===== config.mk =====
export PLATFORM = ihp-sg13g2
export DESIGN_NAME = tcore_xgmii_tx_framer
export DESIGN_NICKNAME = d
export VERILOG_FILES = /design/src/rtl/tcore_xgmii_pkg.sv /design/src/rtl/tcore_xgmii_term_gen.sv /design/src/rtl/tcore_xgmii_tx_framer.sv
export SDC_FILE = /design/constraint.sdc
export NUM_CORES = 1
export LEC_CHECK = 0
export BUFFER_PORTS_ARGS = -buffer_cell sg13g2_buf_2
export CAP_MARGIN = 20
export CORE_ASPECT_RATIO = 2
export CORE_MARGIN = 35
export CORE_UTILIZATION = 58
export CTS_CLUSTER_DIAMETER = 50
export DETAILED_ROUTE_END_ITERATION = 7
export PLACE_DENSITY = 0.95
export SYNTH_ARGS = -nofsm -noshare
export SYNTH_HDL_FRONTEND = slang
export SYNTH_SLANG_ARGS = --single-unit

===== constraint.sdc =====
create_clock -name xaui_clk -period 3.5 [get_ports xaui_clk]
set_clock_uncertainty 0.2 [all_clocks]
set_input_delay 0.175 -clock xaui_clk [delete_from_list [all_inputs] [get_ports xaui_clk]]
set_output_delay 0.175 -clock xaui_clk [all_outputs]
set_load 0.02 [all_outputs]

===== src/rtl/tcore_xgmii_pkg.sv =====
// -----------------------------------------------------------------------------
// tcore_xgmii_pkg
// Shared definitions for the XGMII transmit path.
//   - XGMII control character codes and whole-word constants
//   - framer state enum
//   - saturating inter-packet-gap counter helper
// -----------------------------------------------------------------------------
package tcore_xgmii_pkg;

    // XGMII control characters (valid only where the matching txc bit is 1)
    localparam logic [7:0] CH_IDLE  = 8'h07;
    localparam logic [7:0] CH_START = 8'hFB;
    localparam logic [7:0] CH_TERM  = 8'hFD;
    localparam logic [7:0] CH_ERR   = 8'hFE;
    localparam logic [7:0] CH_SEQ   = 8'h9C;

    // Start character in lane 0 followed by preamble and SFD in lanes 1..7
    localparam logic [63:0] PREAMBLE_WORD = {8'hD5, {6{8'h55}}, CH_START};
    localparam logic [7:0]  PREAMBLE_TXC  = 8'h01;

    localparam logic [63:0] IDLE_WORD = {8{CH_IDLE}};
    localparam logic [7:0]  IDLE_TXC  = 8'hFF;

    localparam int          IPG_CNT_W   = 7;
    localparam logic [6:0]  IPG_CNT_MAX = 7'd127;

    typedef enum logic [2:0] {
        ST_IDLE,
        ST_DATA,
        ST_TERM,
        ST_IPG,
        ST_DROP
    } tx_state_e;

    // Eight more idle bytes on the wire, clamped so the counter never wraps
    // back below the gap threshold during a long idle stretch.
    function automatic logic [IPG_CNT_W-1:0] ipg_add8(input logic [IPG_CNT_W-1:0] cnt);
        logic [IPG_CNT_W:0] sum;
        sum = {1'b0, cnt} + 8'd8;
        return sum[IPG_CNT_W] ? IPG_CNT_MAX : sum[IPG_CNT_W-1:0];
    endfunction

endpackage


===== src/rtl/tcore_xgmii_term_gen.sv =====
// -----------------------------------------------------------------------------
// tcore_xgmii_term_gen
// Builds the XGMII terminate word for an end-of-frame data word.
//   data_i  : frame bytes, lane 0 = bits 7:0
//   bcnt_i  : number of data lanes n (0..7); lane n carries /T/,
//             lanes above n carry /I/. n=0 yields a pure /T/ word.
//   err_i   : replace lane 0 with /E/ (abort word when used with n=1)
//   txd_o   : XGMII data
//   txc_o   : XGMII control mask, 1 = control character
// -----------------------------------------------------------------------------
module tcore_xgmii_term_gen
    import tcore_xgmii_pkg::*;
(
    input  logic [63:0] data_i,
    input  logic [2:0]  bcnt_i,
    input  logic        err_i,
    output logic [63:0] txd_o,
    output logic [7:0]  txc_o
);

    for (genvar l = 0; l < 8; l++) begin : g_lane
        logic [7:0] lane_byte;
        logic       lane_ctl;

        always_comb begin
            lane_byte = CH_IDLE;
            lane_ctl  = 1'b1;
            if (err_i && (l == 0)) begin
                lane_byte = CH_ERR;
            end else if (3'(l) < bcnt_i) begin
                lane_byte = data_i[8*l +: 8];
                lane_ctl  = 1'b0;
            end else if (3'(l) == bcnt_i) begin
                lane_byte = CH_TERM;
            end
        end

        assign txd_o[8*l +: 8] = lane_byte;
        assign txc_o[l]        = lane_ctl;
    end

endmodule


===== src/rtl/tcore_xgmii_tx_framer.sv =====
// -----------------------------------------------------------------------------
// tcore_xgmii_tx_framer
// Transmit-side XGMII framer. Wraps MAC TX frames (64-bit words, no
// preamble) into a lane-0-aligned XGMII stream: start/preamble word, data,
// terminate, idles. Enforces a minimum inter-packet gap and aborts frames
// with /E/ on underrun, link loss or TX disable.
//
// Parameters
//   IPG_BYTES    minimum idle bytes between frames, counted from the /T/
//                lane inclusive (8..64)
// Ports
//   xaui_clk     156.25 MHz transmit clock
//   reset        synchronous active-high reset
//   fmac_txd_en  TX enable; low clears counters, forces idle
//   linkup       link-good from the receive side
//   tx_data      frame bytes, lane 0 = bits 7:0 = first on wire
//   tx_valid     tx_data valid
//   tx_sof       first word of frame
//   tx_eof       last word of frame
//   tx_bcnt      valid bytes in eof word, 0 = 8
//   tx_ready     word accepted when tx_valid & tx_ready (combinational)
//   xgmii_txd    registered XGMII data
//   xgmii_txc    registered XGMII control
//   TX_FRAME_CNT frames completed without error
//   TX_ERR_CNT   aborted frames plus stray words
// -----------------------------------------------------------------------------
module tcore_xgmii_tx_framer
    import tcore_xgmii_pkg::*;
#(
    parameter int IPG_BYTES = 12
) (
    input  logic        xaui_clk,
    input  logic        reset,
    input  logic        fmac_txd_en,
    input  logic        linkup,
    input  logic [63:0] tx_data,
    input  logic        tx_valid,
    input  logic        tx_sof,
    input  logic        tx_eof,
    input  logic [2:0]  tx_bcnt,
    output logic        tx_ready,
    output logic [63:0] xgmii_txd,
    output logic [7:0]  xgmii_txc,
    output logic [31:0] TX_FRAME_CNT,
    output logic [31:0] TX_ERR_CNT
);

    localparam logic [IPG_CNT_W-1:0] IPG_MIN = IPG_CNT_W'(IPG_BYTES);

    tx_state_e              state_q, state_d;
    logic [IPG_CNT_W-1:0]   ipg_cnt_q, ipg_cnt_d;
    logic [63:0]            txd_q, txd_d;
    logic [7:0]             txc_q, txc_d;
    logic [31:0]            frame_cnt_q, err_cnt_q;

    logic                   ready_c;
    logic                   frame_inc;
    logic                   err_inc;

    // DATA-state abort causes; an accepted eof on the aborting word means
    // nothing is left to drain.
    logic abort;
    logic eof_acc;
    logic is_abort;
    logic start_ok;
    logic ipg_done;

    assign abort    = !tx_valid || !linkup || !fmac_txd_en;
    assign eof_acc  = tx_valid && tx_eof;
    assign is_abort = (state_q == ST_DATA) && abort;
    assign start_ok = tx_valid && tx_sof && linkup && fmac_txd_en &&
                      (ipg_cnt_q >= IPG_MIN);
    assign ipg_done = ({1'b0, ipg_cnt_q} + 8'd8) >= {1'b0, IPG_MIN};

    // One terminate generator serves three words: the partial eof word
    // (n = tx_bcnt), the standalone /T/ word (n = 0) and the abort word
    // (n = 1 with lane 0 overridden to /E/).
    logic [2:0]  tg_bcnt;
    logic        tg_err;
    logic [63:0] tg_txd;
    logic [7:0]  tg_txc;

    assign tg_bcnt = (state_q == ST_TERM) ? 3'd0 :
                     is_abort             ? 3'd1 : tx_bcnt;
    assign tg_err  = is_abort;

    tcore_xgmii_term_gen u_term_gen (
        .data_i (tx_data),
        .bcnt_i (tg_bcnt),
        .err_i  (tg_err),
        .txd_o  (tg_txd),
        .txc_o  (tg_txc)
    );

    // -------------------------------------------------------------------------
    // Next-state / output decision
    // -------------------------------------------------------------------------
    always_comb begin
        state_d   = state_q;
        ipg_cnt_d = ipg_cnt_q;
        txd_d     = IDLE_WORD;
        txc_d     = IDLE_TXC;
        ready_c   = 1'b0;
        frame_inc = 1'b0;
        err_inc   = 1'b0;

        unique case (state_q)
            ST_IDLE: begin
                // Idles on the wire still count toward the gap; this also
                // lets a disable-time abort recover without visiting IPG.
                ipg_cnt_d = ipg_add8(ipg_cnt_q);
                if (tx_valid && !tx_sof) begin
                    ready_c = 1'b1;
                    err_inc = 1'b1;
                end else if (start_ok) begin
                    // sof word stays on the input; DATA consumes it next cycle
                    txd_d   = PREAMBLE_WORD;
                    txc_d   = PREAMBLE_TXC;
                    state_d = ST_DATA;
                end
            end

            ST_DATA: begin
                ready_c = 1'b1;
                if (abort) begin
                    txd_d     = tg_txd;
                    txc_d     = tg_txc;
                    err_inc   = 1'b1;
                    ipg_cnt_d = 7'd7;
                    if (!fmac_txd_en) begin
                        state_d = ST_IDLE;
                    end else if (eof_acc) begin
                        state_d = ST_IPG;
                    end else begin
                        state_d = ST_DROP;
                    end
                end else if (tx_eof && (tx_bcnt == 3'd0)) begin
                    // full eof word: /T/ goes out alone in the next word
                    txd_d   = tx_data;
                    txc_d   = 8'h00;
                    state_d = ST_TERM;
                end else if (tx_eof) begin
                    txd_d     = tg_txd;
                    txc_d     = tg_txc;
                    ipg_cnt_d = 7'd8 - {4'd0, tx_bcnt};
                    frame_inc = 1'b1;
                    state_d   = ST_IPG;
                end else begin
                    txd_d = tx_data;
                    txc_d = 8'h00;
                end
            end

            ST_TERM: begin
                txd_d     = tg_txd;
                txc_d     = tg_txc;
                ipg_cnt_d = 7'd8;
                frame_inc = 1'b1;
                state_d   = ST_IPG;
            end

            ST_IPG: begin
                ipg_cnt_d = ipg_add8(ipg_cnt_q);
                if (ipg_done) begin
                    state_d = ST_IDLE;
                end
            end

            ST_DROP: begin
                ready_c   = 1'b1;
                ipg_cnt_d = ipg_add8(ipg_cnt_q);
                if (eof_acc) begin
                    state_d = ST_IPG;
                end
            end

            default: begin
                state_d = ST_IDLE;
            end
        endcase

        // TX disable: DATA has already taken the abort path above; every
        // other state drops straight back to idle output.
        if (!fmac_txd_en && (state_q != ST_DATA)) begin
            state_d   = ST_IDLE;
            txd_d     = IDLE_WORD;
            txc_d     = IDLE_TXC;
            frame_inc = 1'b0;
        end
    end

    // -------------------------------------------------------------------------
    // State and output registers
    // -------------------------------------------------------------------------
    always_ff @(posedge xaui_clk) begin
        if (reset) begin
            state_q   <= ST_IDLE;
            ipg_cnt_q <= IPG_MIN;
            txd_q     <= IDLE_WORD;
            txc_q     <= IDLE_TXC;
        end else begin
            state_q   <= state_d;
            ipg_cnt_q <= ipg_cnt_d;
            txd_q     <= txd_d;
            txc_q     <= txc_d;
        end
    end

    always_ff @(posedge xaui_clk) begin
        if (reset || !fmac_txd_en) begin
            frame_cnt_q <= 32'd0;
            err_cnt_q   <= 32'd0;
        end else begin
            if (frame_inc) begin
                frame_cnt_q <= frame_cnt_q + 32'd1;
            end
            if (err_inc) begin
                err_cnt_q <= err_cnt_q + 32'd1;
            end
        end
    end

    assign tx_ready     = ready_c;
    assign xgmii_txd    = txd_q;
    assign xgmii_txc    = txc_q;
    assign TX_FRAME_CNT = frame_cnt_q;
    assign TX_ERR_CNT   = err_cnt_q;

endmodule


After elaboration in Yosys (flattened, before gate mapping)
Cells that the tools add are included.
- register bits: 146
- multiplexer cells: 62
- equality and inequality tests: 19
- reductions and logical operators: 25
- order comparisons: 9
- $add $sub $neg: 4
- operator list (kind ; count):
    $mux 64 ; 5
    $pmux 64 s3 ; 1
    $mux 8 ; 21
    $add 32x1->32 const B ; 2
    $mux 3 ; 11
    $mux 7 ; 4
    $pmux 8 s3 ; 1
    $pmux 7 s3 ; 1
    $pmux 3 s5 ; 1
    $mux 1 ; 14
    $eq 3x3->1 const A ; 4
    $logic_and 1x1->1 ; 9
    $logic_not 3->1 ; 3
    $lt 3x3->1 const A ; 3
    $add 7x4->8 const B ; 1
    $ge 8x4->1 const B ; 1
    $ne 2x2->1 const B ; 4
    $ge 7x4->1 const B ; 1
    $eq 2x3->1 const A ; 2
    $eq 3x2->1 const B ; 2
    $lt 1x3->1 const A ; 2
    $lt 2x3->1 const A ; 2
    $ne 3x3->1 const B ; 2
    $pmux 1 s2 ; 3
    other kinds (13) ; 19

Longest topological paths before layout
Gate-level depths: netlist (run 1).
- depth after elaboration: 14
- depth in mapped cells: 9

Modules after synthesis
A second synthesis (run 1) with hierarchy kept.
- cell total of the unflattened synthesis: 880
- area total of the unflattened synthesis: 14532.5 µm²
- modules (own cells, without submodules) (module ; area each (µm²) ; instances ; cells each ; seq. area each (µm²)):
    tcore_xgmii_tx_framer ; 13295.1 ; 1 ; 757 ; 7054.4
    tcore_xgmii_term_gen ; 1237.4 ; 1 ; 123 ; 0.0

Worst setup path before layout (run 1)
Ideal clock, no wire load.
- kind: register to register
- start point: register frame_cnt_q[4] (netlist: TX_FRAME_CNT[4])
- end point: register frame_cnt_q[30] (netlist: TX_FRAME_CNT[30])
- library setup time: 122 ps
- buffers on the path: 2
- arrival: 1282 ps
- cell stages (with the launch flop): 8
- slack: 1896 ps
- cell sequence: dfrbpq_1 nand2_1 or3_1 buf_1 or4_1 buf_1 nor4_2 mux2_1
- word-level cells in the longest chain between the ends: 1
- ends and longest elaborated chain (element ; RTL line ; RTL):
    start, declared ; tcore_xgmii_tx_framer.sv:54 ; logic [31:0] frame_cnt_q, err_cnt_q;
    start signal, assigned ; tcore_xgmii_tx_framer.sv:215 ; frame_cnt_q <= frame_cnt_q + 32'd1;
    $add 32x1->32 ; tcore_xgmii_tx_framer.sv:215 ;
Every way passes these cells.
A chain may end at the register's enable or synchronous reset.

Final worst setup path (run 1)
- start point: input port reset
- end point: register state_q[2]
- word-level cells in the longest chain between the ends: 1
- ends and longest elaborated chain (element ; RTL line ; RTL):
    start, declared ; tcore_xgmii_tx_framer.sv:33 ; input logic reset,
    $reduce_or 2->1 (no source line) ; n/a ;
    end signal, assigned ; tcore_xgmii_tx_framer.sv:202 ; state_q <= state_d;
    end, declared ; tcore_xgmii_tx_framer.sv:50 ; tx_state_e state_q, state_d;
Every way passes these cells.

==> key figures, run 1 <==
Outcome
  – Status: complete, but fails checks
  – Failing checks: fanout limit

Drt
  – DR DRC count: 0
  – WL final: 44.7 mm
  – Per-cell routed wire length: 35.0 um
  – Routed Antenna Nets: 0
  – TritonRoute pass-1 iters: 5
  – Post-DR vias/cell: 6.30
  – Routed wl Metal4: 4.92 mm
  – Iter 0 DRT Violations: 957
  – Metal2 Wirelength: 21.5 mm
  – Via count: 8059
  – Metal3 WL post-DR: 18.2 mm

Setup path
  – RR Startpoint: state_q[2]$_SDFFE_PP0P_
  – Critical path startpoint: reset
  – CP arrival: 2.38 ns
  – Crit start category: primary input
  – Slowest cell delay on critical path: 0.42 ns
  – CP most frequent cell: dlygate4sd3_1
  – Cell Chain, Critical Path: dlygate4sd3_1 -> buf_2 -> buf_1 -> nor2b_1 -> buf_1 -> o21ai_1 -> dlygate4sd3_1 -> nor3_1 -> dlygate4sd3_1
  – CP max FO: 8
  – Worst Setup Path Type: in2reg
  – Required @ worst endpoint: 3.53 ns
  – Crit path max-delay cell type: dlygate4sd3_1
  – CP Capture Type: flip-flop

Cells and area
  – Total Nets Final: 1339
  – Area Growth Syn to Fin: 40.1%
  – Fillers: 743
  – Fin cells: 1279
  – Register area: 7050 um2
  – Area taken by multi-input logic gates: 5610 um2
  – Share of cells above drive strength 1: 0.222
  – Ant. Diodes: 0

Die
  – Core area: 22900 um2
  – Tapcells: 0
  – Num rows: 56
  – Die Area: 51100 um2
  – # IOs: 211
  – Initial Util: 0.595
  – Die width: 178 um
  – Die H: 286 um

Power and ir drop
  – Power Density: 237 nW/um2
  – Total chip power: 0.00451 W
  – Peak VDD IR: 3.11 mV
  – Pleak: 414 nW

Yosys
  – Register bit total from synthesis: 144
  – Mapped Area: 13600 um2
  – Synthesized area per cell: 17.1 um2
  – Sequential area share after synthesis: 0.519
  – Top FF cell, synth: dfrbpq_1
  – Post-synthesis cell count: 796
  – Yosys top cell by area: dfrbpq_1
  – Most common cell in the netlist: dfrbpq_1
  – Top cells by area, synth: dfrbpq_1 (52%), mux2_1 (5.1%), o21ai_1 (3.9%), a21oi_1 (3.9%), nor2_1 (3.3%)
  – Synth warn: 1
  – Netlist cell types: 37
  – Commonest cells post-synth: dfrbpq_1 (144), nor2_1 (62), o21ai_1 (59)
  – Yosys top cell area share: 0.519

Worst hold path
  – Worst min-delay path class: in2reg
  – Hold Path Origin: tx_bcnt[0]

STA
  – Slew @ Worst Pin: 0.444 ns
  – RSZ-0062 raised after global routing: false
  – Final period util: 0.671
  – Worst setup margin: 1.15 ns
  – Setup TNS: 0 ns
  – # setup viols final: 0
  – FMAX: 426 MHz
  – Max-slew headroom: 0.823
  – Min Tclk post-route: 2.35 ns
  – Max-fanout violation count: 1
  – Hold Vio Cnt, Final: 0
  – Hold WS: 0.0529 ns
  – Max-slew violations: 0

Place
  – Place WS: 1.40 ns
  – Cells after DPL: 1140
  – DP HPWL: 28.8 mm
  – Routability cong.: 0.585
  – IO buf count: 210

Global routing
  – Metal2 Track Usage GR: 0.294
  – GRT Resource Usage Total: 0.115
  – Antenna violations before repair: 0
  – GRT overflow: 0
  – Vias in the first global route: 7750
  – First-pass GRT wire length: 64.0 mm
  – Pin count of the biggest net entering global routing: 17
  – Top Usage Layer GRT: Metal2
  – GR Util Metal4: 0.0218
  – Metal3 Resource Use GR: 0.160

Flow run
  – Max-cap violations: 0

Clock tree
  – Clk slew on worst S/H paths: 0.03 ns
  – Clock tree buffer depth: 3
  – Root Buffer: buf_8
  – CTS tree: done
  – Skew-Pair Late Insertion Delay: 0.37 ns
  – CTS HTree Levels: 5
  – CTS Buf Count: 49
  – Clk sinks: 144
## per-stage QoR
stage / util / instance area, um2
after CTS: 0.833 / 19000
after floorplan: - / 14600
after global placement: 0.711 / 16200
final: 0.833 / 19000
after global routing: 0.833 / 19000
after detailed placement: 0.711 / 16200
## power breakdown
part / internal [W] / switching [W]
Clock: 0.00137 / 0.000653
Combinational: 0.000113 / 0.000158
Sequential: 0.00221 / 0.0000140
## cells in the final DEF (no fill, tap or decap), drive strengths merged, types with 8 or more instances in the layout
master,count
a21o,18
a21oi,60
a221oi,8
and2,41
buf,309
dfrbpq,144
dlygate4sd3,74
inv,65
mux2,38
nand2,56
nand2b,18
nand3,28
nand3b,8
nand4,20
nor2,64
nor3,40
nor4,17
o21ai,59
or2,20
or3,23
tiehi,144
## layer usage
metal / vias to the layer above / share of wire
Metal2: 3798 / 0.48
Metal3: 583 / 0.41
Metal1: 3662 / -
Metal4: 16 / 0.11
Metal5: - / 0.0017
## worst paths after layout
check                           depth (start not counted)                    endpoint  slack [ns]
worst max-delay path                                    9     state_q[2]$_SDFFE_PP0P_        1.15
worst min-delay path                                    4    xgmii_txd[51]$_SDFF_PP0_        0.05
worst max register to register                          9     xgmii_txd[0]$_SDFF_PP1_        1.19
worst min register to register                          2  TX_ERR_CNT[6]$_SDFFE_PP0P_        0.14
## state kept, by name (all words and copies together), names as in the netlist
signal / flops
xgmii_txc: 8
TX_ERR_CNT: 32
xgmii_txd: 64
ipg_cnt_q: 5
TX_FRAME_CNT: 32
state_q: 3
## final cells by class
type,count,area share
sequential,144,0.370
multi-input combinational,543,0.295
timing repair buffer,334,0.183
clock buffer,49,0.0790
tie,144,0.0549
inverter,49,0.0141
clock inverter,16,0.00457
## kinds of logic (layout without fill, tap and decap cells)
family / after synthesis / count (layout) / synth area share
flip-flops: 144 / 144 / 0.519
AO/OA/AOI/OAI: 150 / 150 / 0.110
other: 1 / 144 / 0.000534
multiplexers: 38 / 38 / 0.0507
buffers and inverters: 108 / 448 / 0.0675
XOR/XNOR: 4 / 4 / 0.00427
AND/OR/NAND/NOR: 351 / 351 / 0.248
## worst max-delay path: cells and delay by family
family	cells	cell delay [ns]
buf+inv	6	1.71
simple gates	2	0.36
compound gates	1	0.13
## timing repair
item                      in CTS  in global routing
hold buffers                  74                  0
hold endpoints to repair      72                  0
setup buffers                  0                  0
resized for setup              0                  0
Power figures use the tool's default switching activity.
==> inputs of run 2 (changes only) <==
--- a/config.mk
+++ b/config.mk
@@ -9,10 +9,10 @@
 export CAP_MARGIN = 20
 export CORE_ASPECT_RATIO = 2
 export CORE_MARGIN = 35
-export CORE_UTILIZATION = 58
+export CORE_UTILIZATION = 54
 export CTS_CLUSTER_DIAMETER = 50
 export DETAILED_ROUTE_END_ITERATION = 7
-export PLACE_DENSITY = 0.95
+export PLACE_DENSITY = 0.9
 export SYNTH_ARGS = -nofsm -noshare
 export SYNTH_HDL_FRONTEND = slang
 export SYNTH_SLANG_ARGS = --single-unit
==> constraint.sdc (replaced) <==
create_clock -name xaui_clk -period 2.25 [get_ports xaui_clk]
set_clock_uncertainty 0.2 [all_clocks]
set_input_delay 0.1125 -clock xaui_clk [delete_from_list [all_inputs] [get_ports xaui_clk]]
set_output_delay 0.1125 -clock xaui_clk [all_outputs]
set_load 0.02 [all_outputs]
==> key figures, run 2 (synthesized netlist as in run 1, its figures left out) <==
Power and ir drop
  – Switching share of power: 0.183 (about the same)
  – Power Density: 358 nW/um2 (was 237 nW/um2)
  – Clock share of power: 0.446 (was 0.448)
  – Sequential Power Share: 0.490 (was 0.492)
  – Power share of the combinational group: 0.064 (was 0.060)
  – Pleak: 485 nW (was 414 nW)
  – Total chip power: 0.00705 W (was 0.00451 W)
  – P_sw: 0.00129 W (was 0.000824 W)
  – Internal power: 0.00575 W (was 0.00369 W)
  – Peak VDD IR: 5.72 mV (was 3.11 mV)

Global routing
  – First-pass GRT wire length: 64.7 mm (was 64.0 mm)
  – Vias in the first global route: 7842 (was 7750)
  – Antenna violations before repair: 0 (unchanged)
  – Pin count of the biggest net entering global routing: 17 (unchanged)
  – GRT overflow: 0 (unchanged)
  – GRT Resource Usage Total: 0.110 (was 0.115)

Cells and area
  – Most common cell after layout, fill and taps aside: buf_2 (unchanged)
  – Most frequent cells in the layout: buf_2 (214), dfrbpq_1 (144), tiehi (144), dlygate4sd3_1 (104), inv_1 (64) (was buf_2 (210), dfrbpq_1 (144), tiehi (144), dlygate4sd3_1 (74), inv_1 (64))
  – Share of cells above drive strength 1: 0.221 (was 0.222)
  – Max reg flops: 64 (unchanged)
  – Fillers: 851 (was 743)
  – Total Nets Final: 1383 (was 1339)
  – Area Growth Syn to Fin: 44.7% (was 40.1%)
  – Fin cells: 1323 (was 1279)
  – Ant. Diodes: 0 (unchanged)

Drt
  – Routed Antenna Nets: 0 (unchanged)
  – Top Metal Used: Metal5 (unchanged)
  – DR DRC count: 0 (unchanged)
  – TritonRoute pass-1 iters: 5 (unchanged)
  – WL final: 45.6 mm (was 44.7 mm)
  – Metal3 WL post-DR: 19.2 mm (was 18.2 mm)
  – Metal2 Wirelength: 22.7 mm (was 21.5 mm)
  – Per-cell routed wire length: 34.4 um (was 35.0 um)
  – Routed wl Metal4: 3.70 mm (was 4.92 mm)
  – Via count: 8203 (was 8059)
  – Post-DR vias/cell: 6.20 (was 6.30)
  – Iter 0 DRT Violations: 642 (was 957)

STA
  – Setup TNS: 0 ns (unchanged)
  – Hold Vio Cnt, Final: 0 (unchanged)
  – Slew @ Worst Pin: 0.455 ns (was 0.444 ns)
  – Final period util: 0.975
  – Max-fanout violation count: 1 (unchanged)
  – Max-slew violations: 0 (unchanged)
  – # setup viols final: 0 (unchanged)
  – FMAX: 456 MHz
  – Min Tclk post-route: 2.19 ns
  – Max-slew headroom: 0.819 (was 0.823)
  – Worst setup margin: 0.0573 ns (was 1.15 ns)
  – RSZ-0062 raised after global routing: false (unchanged)

Setup path
  – Worst Setup Path Type: reg2reg (was in2reg)
  – Critical path startpoint: state_q[1]$_SDFFE_PP0P_ (was reset)
  – CP Capture Type: flip-flop (unchanged)
  – CP arrival: 2.24 ns (was 2.38 ns)
  – CP max FO: 7 (was 8)
  – Reg-to-reg slack, setup: 0.06 ns (was 1.19 ns)
  – Required @ worst endpoint: 2.29 ns (was 3.53 ns)
  – RR Startpoint: state_q[1]$_SDFFE_PP0P_ (was state_q[2]$_SDFFE_PP0P_)
  – Crit start category: flip-flop (was primary input)

Clock tree
  – Clock tree buffer depth: 3 (unchanged)
  – Clk slew on worst S/H paths: 0.03 ns (about the same)
  – CTS HTree Levels: 5 (unchanged)
  – Root Buffer: buf_8 (unchanged)
  – Clk sinks: 144 (unchanged)
  – CTS tree: done (unchanged)
  – Skew-Pair Late Insertion Delay: 0.37 ns (about the same)
  – CTS Buf Count: 49 (unchanged)

Die
  – Initial Util: 0.554 (was 0.595)
  – Die Area: 53600 um2 (was 51100 um2)
  – Core area: 24500 um2 (was 22900 um2)
  – Tapcells: 0 (unchanged)
  – Die H: 294 um (was 286 um)
  – Die width: 182 um (was 178 um)
  – # IOs: 211 (unchanged)
  – Num rows: 58 (was 56)

Outcome
  – Failing checks: fanout limit (unchanged)
  – Status: complete, but fails checks (unchanged)

Place
  – Cells after DPL: 1147 (was 1140)
  – IO buf count: 210 (unchanged)
  – Routability cong.: 0.572 (was 0.585)
  – Place WS: 0.398 ns (was 1.40 ns)
  – DP HPWL: 28.2 mm (was 28.8 mm)

Worst hold path
  – Worst min-delay path class: in2reg (unchanged)
  – Hold Path Origin: tx_bcnt[0] (unchanged)

Flow run
  – Max-cap violations: 0 (unchanged)
[run 2: cell count changes in the layout (fill, tap and decap cells not counted), sizes merged]
| cell | change |
|---|---|
| buf | +14 |
| dlygate4sd3 | +30 |
[run 2: path summary, 6_finish.rpt]
kind / to / cells past startpoint
worst min-delay path: xgmii_txd[22]$_SDFF_PP0_ / 4
worst min register to register: TX_ERR_CNT[30]$_SDFFE_PP0P_ / 2
worst max-delay path: xgmii_txd[20]$_SDFF_PP0_ / 6
worst max register to register: xgmii_txd[20]$_SDFF_PP0_ / 6
[run 2: final cells by class]
class                           instances  area (um2)  share of cell area
Clock inverter                         16        87.1             0.00443
Sequential cell                       144        7050               0.359
Inverter                               49         269              0.0137
Tie cell                              144        1050              0.0531
Clock buffer                           49        1500              0.0765
Timing Repair Buffer                  378        4080               0.207
Multi-Input combinational cell        543        5640               0.287
[run 2: metrics by stage]
stage / hold slack (ns) / util / cell area [um2]
3_5_place_dp: 0.0761 / 0.665 / 16300
5_1_grt: 0.0290 / 0.802 / 19700
3_3_place_gp: 0.0746 / 0.665 / 16300
4_1_cts: 0.00598 / 0.799 / 19600
2_1_floorplan: 0.00807 / - / 14600
6_report: 0.0302 / 0.802 / 19700
[run 2: critical path: stages, from the launching register on]
cell           delay (ns)
dfrbpq_1             0.22
nand2b_1             0.27
a21o_1               0.26
nor3_1               0.14
nand4_1              0.43
nand3_1              0.13
dlygate4sd3_1        0.41
[run 2: repair_timing]
item                       in CTS  in global routing
setup endpoints to repair       0                 11
hold endpoints to repair       77                  0
setup buffers                   0                  7
hold buffers                  104                  0
gates resized for setup         0                  6
[run 2: power groups by stage]
| stage | Sequential (W) | Combinational, W | Clock, W |
|---|---|---|---|
| after global routing | 0.00345 | 0.000478 | 0.00325 |
| final | 0.00345 | 0.000450 | 0.00315 |
| after CTS | 0.00345 | 0.000398 | 0.00309 |
| after detailed placement | 0.00347 | 0.000295 | 0 |
| after floorplan | 0.00348 | 0.000186 | 0 |
| after global placement | 0.00347 | 0.000291 | 0 |
[run 2: per-layer routing]
| layer | up-vias | GRT usage |
|---|---|---|
| Metal1 | 3747 | - |
| Metal2 | 3891 | 0.283 |
| Metal3 | 554 | 0.159 |
| Metal4 | 11 | 0.0108 |
| Metal5 | - | 0 |
